--- src/rtl/sdram_tester_pkg.sv ---
// sdram_tester_pkg: shared state encoding and LFSR helper for sdram_tester.
package sdram_tester_pkg;

  typedef enum logic [2:0] {
    IDLE,
    WR_ISSUE,
    WR_WAIT,
    RD_ISSUE,
    RD_WAIT,
    DONE
  } state_t;

  localparam logic [15:0] LfsrTaps = 16'hB400;

  // Galois LFSR, right shift: feed the dropped bit back through the tap mask.
  function automatic logic [15:0] lfsr_next(input logic [15:0] v);
    return (v >> 1) ^ (v[0] ? LfsrTaps : 16'h0000);
  endfunction

endpackage

--- src/rtl/sdram_tester.sv ---
// sdram_tester: writes an LFSR pattern over words 0..WordCount-1 through the
// SDRAM controller command port, reads it back and reports pass/fail.
// Optional build macro SDRAM_TESTER_STOP_ON_ERR_EN: finish on first mismatch.
module sdram_tester
  import sdram_tester_pkg::*;
#(
  parameter int unsigned AddrWidth     = 23,
  parameter int unsigned WordCount     = 8388608,
  parameter logic [15:0] Seed          = 16'hACE1,
  parameter int unsigned TimeoutCycles = 1024
) (
  input  logic                 clk,
  input  logic                 rst_,
  input  logic                 start,
  output logic                 cmdTrigger,
  output logic [AddrWidth-1:0] cmdAddr,
  output logic                 cmdWrite,
  output logic [15:0]          cmdWriteData,
  input  logic [15:0]          cmdReadData,
  input  logic                 cmdDone,
  output logic                 busy,
  output logic                 pass,
  output logic                 fail,
  output logic                 timeout,
  output logic [15:0]          errCount,
  output logic [AddrWidth-1:0] failAddr
);

  localparam int unsigned          WdWidth  = $clog2(TimeoutCycles) + 1;
  localparam logic [AddrWidth-1:0] LastAddr = AddrWidth'(WordCount - 1);
  localparam logic [WdWidth-1:0]   WdLast   = WdWidth'(TimeoutCycles - 1);

  state_t               state, state_n;
  logic [AddrWidth-1:0] addr;
  logic [15:0]          lfsr;
  logic [WdWidth-1:0]   wd_cnt;
  logic                 cmd_seen;
  logic                 err_hit;
  logic                 wd_expire;
  logic                 is_last;
  logic                 blank;
  logic                 wd_hit;

  assign is_last = (addr == LastAddr);
  // The watchdog restarts on every state entry, so a zero count inside a
  // WAIT state marks the blanking cycle right after the trigger.
  assign blank   = (wd_cnt == '0);
  assign wd_hit  = (wd_cnt == WdLast);

  assign cmdAddr      = addr;
  assign cmdWriteData = lfsr;
  assign cmdWrite     = (state == WR_ISSUE) || (state == WR_WAIT);

  // State register.
  always_ff @(posedge clk or negedge rst_) begin
    if (!rst_) state <= IDLE;
    else       state <= state_n;
  end

  // Next-state, command strobe and completion/timeout decode.
  always_comb begin
    state_n    = state;
    cmdTrigger = 1'b0;
    cmd_seen   = 1'b0;
    err_hit    = 1'b0;
    wd_expire  = 1'b0;
    unique case (state)
      IDLE: begin
        if (start) state_n = WR_ISSUE;
      end
      WR_ISSUE, RD_ISSUE: begin
        if (cmdDone) begin
          cmdTrigger = 1'b1;
          state_n    = (state == WR_ISSUE) ? WR_WAIT : RD_WAIT;
        end else if (wd_hit) begin
          wd_expire = 1'b1;
          state_n   = DONE;
        end
      end
      WR_WAIT: begin
        if (!blank && cmdDone) begin
          cmd_seen = 1'b1;
          state_n  = is_last ? RD_ISSUE : WR_ISSUE;
        end else if (wd_hit) begin
          wd_expire = 1'b1;
          state_n   = DONE;
        end
      end
      RD_WAIT: begin
        if (!blank && cmdDone) begin
          cmd_seen = 1'b1;
          err_hit  = (cmdReadData != lfsr);
          state_n  = is_last ? DONE : RD_ISSUE;
`ifdef SDRAM_TESTER_STOP_ON_ERR_EN
          if (cmdReadData != lfsr) state_n = DONE;
`endif
        end else if (wd_hit) begin
          wd_expire = 1'b1;
          state_n   = DONE;
        end
      end
      DONE: begin
        state_n = IDLE;
      end
      default: begin
        state_n = IDLE;
      end
    endcase
  end

  // Address/LFSR sequencing, watchdog, error capture and run status.
  always_ff @(posedge clk or negedge rst_) begin
    if (!rst_) begin
      addr     <= '0;
      lfsr     <= '0;
      wd_cnt   <= '0;
      busy     <= 1'b0;
      pass     <= 1'b0;
      fail     <= 1'b0;
      timeout  <= 1'b0;
      errCount <= '0;
      failAddr <= '0;
    end else begin
      if (state_n != state || state == IDLE || state == DONE) wd_cnt <= '0;
      else                                                    wd_cnt <= wd_cnt + 1'b1;

      if (state == IDLE && start) begin
        addr     <= '0;
        lfsr     <= Seed;
        busy     <= 1'b1;
        pass     <= 1'b0;
        fail     <= 1'b0;
        timeout  <= 1'b0;
        errCount <= '0;
        failAddr <= '0;
      end

      if (cmd_seen) begin
        if (is_last) begin
          addr <= '0;
          lfsr <= Seed;
        end else begin
          addr <= addr + 1'b1;
          lfsr <= lfsr_next(lfsr);
        end
      end

      if (err_hit) begin
        if (errCount != '1) errCount <= errCount + 1'b1;
        if (errCount == '0) failAddr <= addr;
      end

      if (wd_expire) timeout <= 1'b1;

      if (state_n == DONE) begin
        busy <= 1'b0;
        pass <= !wd_expire && (errCount == '0) && !err_hit;
        fail <= wd_expire || (errCount != '0) || err_hit;
      end
    end
  end

endmodule

--- config.mk ---
export PLATFORM = asap7
export DESIGN_NAME = sdram_tester
export DESIGN_NICKNAME = d
export VERILOG_FILES = /design/src/rtl/sdram_tester_pkg.sv /design/src/rtl/sdram_tester.sv
export SDC_FILE = /design/constraint.sdc
export NUM_CORES = 1
export LEC_CHECK = 0
export ABC_CLOCK_PERIOD_IN_PS = 400
export BUFFER_PORTS_ARGS = -buffer_cell BUFx4_ASAP7_75t_R
export CORE_ASPECT_RATIO = 1.4
export CORE_MARGIN = 1
export CORE_UTILIZATION = 25
export CORNER = TC
export CTS_CLUSTER_SIZE = 30
export DETAILED_ROUTE_END_ITERATION = 10
export GPL_TIMING_DRIVEN = 0
export HOLD_SLACK_MARGIN = 3.0
export PLACE_DENSITY_LB_ADDON = 0.2
export SYNTH_ARGS = -nofsm -noshare
export SYNTH_HDL_FRONTEND = slang
export SYNTH_SLANG_ARGS = --single-unit
--- constraint.sdc ---
# times in ps, capacitances in fF
create_clock -name clk -period 400 [get_ports clk]
set_clock_uncertainty 5 [all_clocks]
set_input_delay 20 -clock clk [delete_from_list [all_inputs] [get_ports clk]]
set_output_delay 20 -clock clk [all_outputs]
set_load 0.5 [all_outputs]
==> out/summary.md, run 1 <==
Status
• **result of the run** finished, violations left
• **violated checks** negative hold slack, max-slew violations

Global routing
• **maximum number of pins on one net before global-route repair** 97
• **global-route wire length before repair** 2.96 mm
• **Total GRT Usage** 6.27%
• **number of global-route vias before repair** 5400
• **residual overflow from global routing** 0

Clock network
• **root buf cell** BUFx4
• **CTS tree** done
• **number of sinks handled by clock tree synthesis** 96
• **clock transition at the registers of the reported paths** 27 ps
• **number of CTS-inserted buffers** 9
• **worst-skew pair later-pin latency** 68 ps
• **maximum clock path buffer count** 2
• **number of levels the H-tree was split into** 3

Synthesis
• **main area contributors after synthesis** DFFASRHQNx1 47%, AO21x1 5.4%, INVx1 5.2%
• **dominant cell by count in the synthesized netlist** DFFASRHQNx1
• **post-synth top area share** 47.2%
• **sequential share of the synthesized area** 47.2%
• **Synth Warn #** 1
• **post-synthesis instance total** 542
• **synth cell count leaders** 96 x DFFASRHQNx1, 91 x INVx1, 48 x AO21x1
• **Synth Flop Type** DFFASRHQNx1
• **library cell with the largest summed area after synthesis** DFFASRHQNx1
• **syn avg cell area** 0.142 µm²
• **register bit total from synthesis** 96
• **fraction of synthesis flops using an asynchronous set or reset pin** 100%
• **distinct cell type count after synthesis** 35
• **netlist area before placement** 77.1 µm²

Drt
• **mean number of vias per cell** 6.22
• **number of vias after detailed routing** 5711
• **routed len/inst** 2.11 µm
• **post-route ant nets** 0
• **drt first pass iters** 3
• **post-route DRC violation count** 0
• **total routed wirelength** 1.94 mm
• **number of DRC markers after the initial detailed-route iteration** 90

Cells and area
• **area grow syn2layout** 28.0%
• **cell area after layout** 98.7 µm²
• **antenna diode count** 0
• **share of final-layout standard cells stronger than drive strength 1** 33.8%
• **fill cell total of the finished layout** 1531
• **fin cells** 918
• **final cell utilization of the core** 32.5%
• **Post-layout nets** 781

STA
• **Min Clock Period, post-route** 394 ps
• **number of failing hold endpoints at the final stage** 23
• **accumulated negative setup slack** 0 ps
• **pins over their slew limit** 57
• **tightest hold margin** -15.1 ps
• **relative slew slack** -27.4%
• **setup repair after global routing missed its margin** false
• **fraction of the cycle the final worst path needs** 98.5%
• **final count of negative-setup-slack endpoints** 0
• **maximum achievable frequency** 2540 MHz
• **worst setup slack after layout** 5.81 ps
• **slew at the pin with the worst max-slew slack** 408 ps

Power and ir drop
• **ratio of total power to cell area** 8020 nW/µm²
• **static leakage** 84.7 nW
• **worst-case vdd ir drop** 1.79 mV
• **post-route total power** 0.792 mW

Flow run
• **MaxCap Viol Count** 0

Placed design
• **routability congestion estimate from global placement** 0.529
• **pre-CTS setup slack** 0.133 ps
• **placed wire-length estimate** 1.43 mm
• **Cell Count Post-Placement** 892
• **total placed instance area** 96.2 µm²
• **total of buffers placed on input and output ports** 103

Worst setup path
• **endpoint arrival time on the critical path** 454 ps
• **maximum net fanout on the critical path** 7
• **Crit. End Element** flop
• **category of the worst setup path launch point** flop
• **data required time at the worst endpoint** 459 ps
• **R2R Path Start** cmdAddr[0]$_DFFE_PN0P_
• **startpoint of the most critical setup path** cmdAddr[0]$_DFFE_PN0P_
• **critical path class** reg -> reg

Die
• **die height** 22.8 µm
• **Total Die Area** 384 µm²
• **initial core utilization** 25.4%
• **number of top-level pins** 104
• **placement row count** 76
• **core outline area** 304 µm²
• **Die X** 16.8 µm

Min path
• **worst hold path type** in -> async

## cells in the final DEF (no fill, tap or decap), drive strengths merged, types with 5 or more instances in the layout
| cell | n |
|---|---|
| OR4 | 17 |
| OAI21 | 20 |
| XNOR2 | 6 |
| BUF | 155 |
| INV | 93 |
| AO21 | 50 |
| DFFASRHQN | 96 |
| AOI22 | 10 |
| AND3 | 35 |
| OA21 | 32 |
| AND2 | 18 |
| OR3 | 24 |
| XOR2 | 20 |
| NAND2 | 20 |
| NOR2 | 12 |
| AOI21 | 7 |
| OA211 | 5 |
| AND4 | 10 |
| OR2 | 10 |
| AO32 | 10 |
| TIEHI | 96 |
## power breakdown
part           switching [mW]  internal [mW]  total, mW
clock                  0.0959         0.0631      0.159
combinational           0.176          0.188      0.364
sequential             0.0329          0.236      0.269
total                   0.305          0.487      0.792
## registers in the layout, summed over array words and instances, names as in the netlist
| register | count |
|---|---|
| errCount | 16 |
| fail | 1 |
| pass | 1 |
| wd_cnt | 11 |
| timeout | 1 |
| busy | 1 |
| cmdAddr | 23 |
| failAddr | 23 |
| cmdWriteData | 16 |
| state | 3 |
## layer usage
| metal | track usage, % | up-vias | routed length [µm] |
|---|---|---|---|
| M4 | 1.40 | 63 | 95 |
| M3 | 13.4 | 217 | 1010 |
| M2 | 12.8 | 3252 | 739 |
| M7 | 0 | - | 0 |
| M5 | 2.85 | 0 | 88 |
| M6 | 0 | 0 | 0 |
| M1 | - | 2179 | - |
## worst max-delay path, cell delays in order, from the launching register on
cell and delay [ps]:
DFFASRHQNx1 63, BUFx6f 25, OR4x1 50, OR4x2 61
OR2x6 34, OR3x2 41, OR3x2 47, OA211x2 37
AO21x2 26
## worst paths after layout
kind | endpoint | slack (ps) | cells past startpoint
min reg2reg | timeout$_DFFE_PN0P_ | 52 | 1
max | cmdAddr[22]$_DFFE_PN0P_ | 6 | 8
min in group clk | state[1]$_DFF_PN0_ | 14 | 4
max in group asynchronous | pass$_DFFE_PN0P_ | 284 | 2
min | busy$_DFFE_PN0P_ | -15 | 2
max reg2reg | cmdAddr[22]$_DFFE_PN0P_ | 6 | 8
## logic make-up (layout without fill, tap and decap cells)
kind of cell,count (synthesis),in the layout,synth area share [%]
adder cells (fa/ha/maj),1,1,0.170
buffers and inverters,119,248,7.90
AND/OR/NAND/NOR,157,157,19.2
flip-flops,96,96,47.2
other,1,96,0.0567
AO/OA/AOI/OAI,142,142,20.1
XOR/XNOR,26,26,5.41
## cell type report
class | count | area (µm²) | share of cell area, %
Buffer | 28 | 2.14 | 2.17
Clock buffer | 14 | 1.41 | 1.43
Clock inverter | 2 | 0.160 | 0.162
Inverter | 91 | 3.98 | 4.03
Multi-Input combinational cell | 326 | 34.6 | 35.1
Sequential cell | 96 | 36.4 | 36.9
Tap cell | 152 | 4.43 | 4.49
Tie cell | 96 | 4.20 | 4.25
Timing Repair Buffer | 113 | 11.4 | 11.5
## repair_timing
item,in CTS,in global routing
pin swaps,0,5
hold buffers,2,0
setup buffers,2,6
endpoints found under the setup margin,7,16
hold endpoints to repair,62,0
gates resized for setup,0,4
(Power assumes the default switching activity.)
==> run 2: changes to the inputs <==
==> constraint.sdc (replaced) <==
# times in ps, capacitances in fF
create_clock -name clk -period 400 [get_ports clk]
set_clock_uncertainty 5 [all_clocks]
set_input_delay 100 -clock clk [delete_from_list [all_inputs] [get_ports clk]]
set_output_delay 100 -clock clk [all_outputs]
set_load 2 [all_outputs]
==> run 2 against run 1 <==
  * The flow finishes with violations (max-slew violations)
  * Combinational power is 5.5% higher
  * Count of clock-buffer cells in the layout stayed put
  * First-iteration DRC count is 16% lower
  * Sequential power hardly changed
  * Critical endpoint unchanged
==> out/summary.md, run 2 (synthesized netlist as in run 1, its figures left out) <==
Power and ir drop
• **worst-case vdd ir drop** 1.80 mV
• **ratio of total power to cell area** 8240 nW/µm²
• **post-route total power** 0.812 mW
• **static leakage** 84.6 nW

STA
• **fraction of the cycle the final worst path needs** 98.7%
• **maximum achievable frequency** 2530 MHz
• **tightest hold margin** 49.4 ps
• **worst setup slack after layout** 5.10 ps
• **setup repair after global routing missed its margin** false
• **final count of negative-setup-slack endpoints** 0
• **number of failing hold endpoints at the final stage** 0
• **relative slew slack** -29.6%
• **pins over their slew limit** 58
• **Min Clock Period, post-route** 395 ps
• **slew at the pin with the worst max-slew slack** 415 ps

Cells and area
• **Post-layout nets** 779
• **fin cells** 916
• **area grow syn2layout** 27.8%
• **most common library cell in the layout ignoring fill and taps** BUFx4
• **antenna diode count** 0
• **share of final-layout standard cells stronger than drive strength 1** 33.6%
• **leading cell types in the layout, fill and taps excluded** 112 x BUFx4, 96 x DFFASRHQNx1, 96 x TIEHIx1
• **final cell utilization of the core** 32.5%

Global routing
• **Total GRT Usage** 6.27%
• **number of global-route vias before repair** 5397
• **residual overflow from global routing** 0
• **maximum number of pins on one net before global-route repair** 97
• **global-route wire length before repair** 2.96 mm

Die
• **core outline area** 304 µm²
• **initial core utilization** 25.4%
• **placement row count** 76
• **Die X** 16.8 µm
• **number of top-level pins** 104
• **Total Die Area** 384 µm²
• **die height** 22.8 µm

Drt
• **routed length on M2** 742 µm
• **number of DRC markers after the initial detailed-route iteration** 76
• **mean number of vias per cell** 6.24
• **routed wl M4** 93 µm
• **number of vias after detailed routing** 5712
• **Top Layer Used** M5
• **routed len/inst** 2.12 µm
• **total routed wirelength** 1.94 mm
• **drt first pass iters** 3
• **post-route DRC violation count** 0
• **routed length on M3** 1.01 mm
• **post-route ant nets** 0

Worst setup path
• **critical path class** reg -> reg
• **data required time at the worst endpoint** 459 ps
• **Worst path top cell family by delay** simple AND/OR/NAND/NOR gates
• **endpoint arrival time on the critical path** 454 ps
• **cell with the most instances on the worst path** OR3x2
• **cell with the biggest individual delay on the critical path** DFFASRHQNx1
• **end of the worst register-to-register path** cmdAddr[22]$_DFFE_PN0P_
• **Register-to-Register Setup Slack** 5 ps
• **category of the worst setup path launch point** flop
• **R2R Path Start** cmdAddr[0]$_DFFE_PN0P_
• **WP buf/inv** 1
• **Crit. End Element** flop
• **depth of the worst register-to-register path** 8
• **cell breakdown of the critical path** BUFx6f -> OR4x1 -> OR4x2 -> OR2x6 -> OR3x2 -> OR3x2 -> OA211x2 -> AO21x2
• **delay of the slowest critical-path stage** 63 ps
• **maximum net fanout on the critical path** 7

Placed design
• **pre-CTS setup slack** -29.5 ps
• **Cell Count Post-Placement** 892
• **routability congestion estimate from global placement** 0.529
• **placed wire-length estimate** 1.43 mm
• **total of buffers placed on input and output ports** 103

Clock network
• **CTS tree** done
• **number of levels the H-tree was split into** 3
• **number of sinks handled by clock tree synthesis** 96
• **maximum clock path buffer count** 2
• **clock transition at the registers of the reported paths** 27 ps
• **root buf cell** BUFx4
• **worst-skew pair later-pin latency** 68 ps
• **number of CTS-inserted buffers** 9

Min path
• **worst hold path type** in -> async

Flow run
• **MaxCap Viol Count** 0

Status
• **violated checks** max-slew violations
• **result of the run** finished, violations left

==> run 2: cell count changes in the layout (fill, tap and decap cells not counted), sizes merged <==
cell and delta:
BUF -2
==> run 2: worst reg2reg max path, stage delays in order (launching register included) <==
cell	delay (ps)
DFFASRHQNx1	63
BUFx6f	25
OR4x1	51
OR4x2	62
OR2x6	35
OR3x2	42
OR3x2	47
OA211x2	37
AO21x2	26
==> run 2: worst max-delay path by stage <==
stage	to	slack, ps	start	depth (start not counted)
after global routing	wd_cnt[7]$_DFF_PN0_	1	wd_cnt[5]$_DFF_PN0_	9
after CTS	cmdAddr[22]$_DFFE_PN0P_	0.03	cmdAddr[0]$_DFFE_PN0P_	8
after detailed placement	failAddr[20]$_DFF_PN0_	-29	cmdReadData[3]	9
after global placement	failAddr[20]$_DFF_PN0_	-31	cmdReadData[3]	9
after floorplan	cmdAddr[20]$_DFFE_PN0P_	25	cmdAddr[0]$_DFFE_PN0P_	8
final	cmdAddr[22]$_DFFE_PN0P_	5	cmdAddr[0]$_DFFE_PN0P_	8
==> run 2: per-stage QoR <==
stage                     setup TNS (ps)  area (µm²)
after floorplan                        0        81.3
after global placement              -515        96.2
after detailed placement            -476        96.2
after CTS                              0        98.0
after global routing                   0        98.6
final                                  0        98.6
==> run 2: routing by layer <==
layer / up-vias / track usage [%]
M3: 216 / 13.4
M1: 2175 / -
M4: 63 / 1.40
M7: - / 0
M6: 0 / 0
M5: 0 / 2.85
M2: 3258 / 12.8
==> run 2: repair_timing <==
item / 4_1_cts / 5_1_grt
pin swaps: 0 / 5
setup endpoints to repair: 7 / 16
resized for setup: 0 / 4
hold buffers: 0 / 0
setup buffers: 2 / 6
==> run 2: area by class of cell <==
type	instances	area, µm²
Fill cell	1528	205
Sequential cell	96	36.4
Multi-Input combinational cell	326	34.6
Timing Repair Buffer	111	11.2
Tap cell	152	4.43
Tie cell	96	4.20
Inverter	91	3.98
Buffer	28	2.14
Clock buffer	14	1.41
Clock inverter	2	0.160
==> run 2: power by group <==
group          internal, mW  switching, mW
combinational         0.188          0.196
clock                0.0630         0.0956
sequential            0.236         0.0328
total                 0.487          0.325
==> run 3: changes to the inputs <==
--- a/config.mk
+++ b/config.mk
@@ -5,7 +5,7 @@
 export SDC_FILE = /design/constraint.sdc
 export NUM_CORES = 1
 export LEC_CHECK = 0
-export ABC_CLOCK_PERIOD_IN_PS = 400
+export ABC_CLOCK_PERIOD_IN_PS = 470
 export BUFFER_PORTS_ARGS = -buffer_cell BUFx4_ASAP7_75t_R
 export CORE_ASPECT_RATIO = 1.4
 export CORE_MARGIN = 1
@@ -15,7 +15,7 @@
 export DETAILED_ROUTE_END_ITERATION = 10
 export GPL_TIMING_DRIVEN = 0
 export HOLD_SLACK_MARGIN = 3.0
-export PLACE_DENSITY_LB_ADDON = 0.2
+export PLACE_DENSITY = 0.42
 export SYNTH_ARGS = -nofsm -noshare
 export SYNTH_HDL_FRONTEND = slang
 export SYNTH_SLANG_ARGS = --single-unit
==> constraint.sdc (replaced) <==
# times in ps, capacitances in fF
create_clock -name clk -period 470 [get_ports clk]
set_clock_uncertainty 5 [all_clocks]
set_input_delay 117.5 -clock clk [delete_from_list [all_inputs] [get_ports clk]]
set_output_delay 117.5 -clock clk [all_outputs]
set_load 2 [all_outputs]
==> run 3 against run 2 <==
  * The run still ends with max-slew violations unresolved
  * Sequential power is 14% lower
  * Highest routed layer unchanged
  * Largest cell class unchanged
  * Critical path type unchanged
  * Hold slack gained 1.0 ps
  * Register-to-register slack better by 58 ps
  * Clock power down 9%
  * Non-clock buffer count fell by 8
  * Die area unchanged
  * Count of clock-buffer cells in the layout down 1
  * Fmax decreased by 2.8%
  * First-iteration DRC count increased by 45%
==> out/summary.md, run 3 (synthesized netlist as in run 1, its figures left out) <==
Flow run
• **MaxCap Viol Count** 0

Placed design
• **pre-CTS setup slack** 21.9 ps
• **total of buffers placed on input and output ports** 103
• **Cell Count Post-Placement** 892
• **routability congestion estimate from global placement** 0.554
• **placed wire-length estimate** 1.49 mm
• **total placed instance area** 96.2 µm²

Die
• **number of top-level pins** 104
• **die height** 22.8 µm
• **Die X** 16.8 µm
• **placement row count** 76
• **Total Die Area** 384 µm²
• **core outline area** 304 µm²
• **initial core utilization** 25.4%

Clock network
• **worst-skew pair later-pin latency** 70 ps
• **# hold bufs at CTS** 0
• **number of gates resized after CTS** 0
• **clock transition at the registers of the reported paths** 27 ps
• **number of sinks handled by clock tree synthesis** 96
• **number of setup buffers added after CTS** 0
• **CTS tree** done
• **number of levels the H-tree was split into** 3
• **root buf cell** BUFx4
• **number of CTS-inserted buffers** 9
• **maximum clock path buffer count** 2

STA
• **accumulated negative setup slack** 0 ps
• **tightest hold margin** 50.5 ps
• **Min Clock Period, post-route** 406 ps
• **setup repair after global routing missed its margin** false
• **slew at the pin with the worst max-slew slack** 559 ps
• **final count of negative-setup-slack endpoints** 0
• **fraction of the cycle the final worst path needs** 86.5%
• **relative slew slack** -74.7%
• **worst setup slack after layout** 63.6 ps
• **maximum achievable frequency** 2460 MHz
• **pins over their slew limit** 81
• **number of failing hold endpoints at the final stage** 0

Worst setup path
• **Worst path top cell family by delay** simple AND/OR/NAND/NOR gates
• **maximum net fanout on the critical path** 7
• **category of the worst setup path launch point** flop
• **delay of the slowest critical-path stage** 83 ps
• **cell breakdown of the critical path** OR4x1 -> OR5x1 -> BUFx2 -> AOI22x1 -> AO222x2 -> BUFx2 -> OA21x2 -> AND2x4 -> OA211x2
• **cell with the most instances on the worst path** BUFx2
• **WP buf/inv** 2
• **Crit. End Element** flop
• **endpoint arrival time on the critical path** 453 ps
• **cell with the biggest individual delay on the critical path** DFFASRHQNx1
• **data required time at the worst endpoint** 517 ps
• **critical path class** reg -> reg

Power and ir drop
• **static leakage** 83.0 nW
• **Reg power frac** 33.1%
• **internal power component** 0.420 mW
• **post-route total power** 0.700 mW
• **worst-case vdd ir drop** 1.70 mV
• **switching power of the nets** 0.279 mW
• **logic gate share of total power** 46.3%
• **clock network fraction of design power** 20.7%
• **Switching Share** 39.9%
• **ratio of total power to cell area** 7140 nW/µm²

Cells and area
• **area grow syn2layout** 27.0%
• **leading cell types in the layout, fill and taps excluded** 112 x BUFx4, 96 x DFFASRHQNx1, 96 x TIEHIx1
• **Post-layout nets** 771
• **most common library cell in the layout ignoring fill and taps** BUFx4
• **share of final-layout standard cells stronger than drive strength 1** 32.6%
• **fin cells** 907
• **cell area after layout** 97.9 µm²
• **antenna diode count** 0
• **final cell utilization of the core** 32.3%

Global routing
• **global-route wire length before repair** 3.04 mm
• **maximum number of pins on one net before global-route repair** 97
• **number of global-route vias before repair** 5610
• **residual overflow from global routing** 0
• **Total GRT Usage** 6.41%

Min path
• **worst hold path type** in -> async

Drt
• **routed length on M2** 749 µm
• **number of DRC markers after the initial detailed-route iteration** 110
• **mean number of vias per cell** 6.44
• **post-route ant nets** 0
• **drt first pass iters** 4
• **post-route DRC violation count** 0
• **routed len/inst** 2.21 µm
• **number of vias after detailed routing** 5840
• **total routed wirelength** 2.01 mm
• **routed length on M3** 1.07 mm
• **routed wl M4** 115 µm

Status
• **violated checks** max-slew violations
• **result of the run** finished, violations left

run 3: layer usage:
| layer | share of wire, % | track usage, % |
|---|---|---|
| M6 | 0 | 0 |
| M4 | 5.7 | 1.48 |
| M5 | 3.6 | 2.51 |
| M3 | 53 | 14.1 |
| M2 | 37 | 12.9 |
| M7 | 0 | 0 |
run 3: final timing paths:
| path | end | slack, ps | cells after the start | from |
|---|---|---|---|---|
| max in group asynchronous | failAddr[5]$_DFF_PN0_ | 238 | 1 | rst_ |
| worst max register to register | wd_cnt[7]$_DFF_PN0_ | 64 | 9 | wd_cnt[0]$_DFF_PN0_ |
| worst min register to register | timeout$_DFFE_PN0P_ | 52 | 1 | timeout$_DFFE_PN0P_ |
| min in group clk | timeout$_DFFE_PN0P_ | 52 | 1 | timeout$_DFFE_PN0P_ |
| worst max-delay path | wd_cnt[7]$_DFF_PN0_ | 64 | 9 | wd_cnt[0]$_DFF_PN0_ |
| worst min-delay path | busy$_DFFE_PN0P_ | 50 | 1 | rst_ |
run 3: final cells by class:
cell class                 instances  area (µm²)
buffer                            28        2.11
clock buffer                      13        1.55
clock inverter                     2       0.146
fill                            1506         206
inverter                          91        3.98
multi-input combinational        326        34.6
sequential                        96        36.4
tap                              152        4.43
tie                               96        4.20
timing repair buffer             103        10.5
run 3: power by group through the flow:
stage	registers [mW]	clock network (mW)	logic, mW
final	0.231	0.145	0.324
after global routing	0.234	0.156	0.340
after CTS	0.231	0.149	0.327
after detailed placement	0.237	0	0.326
after global placement	0.236	0	0.325
after floorplan	0.232	0	0.232
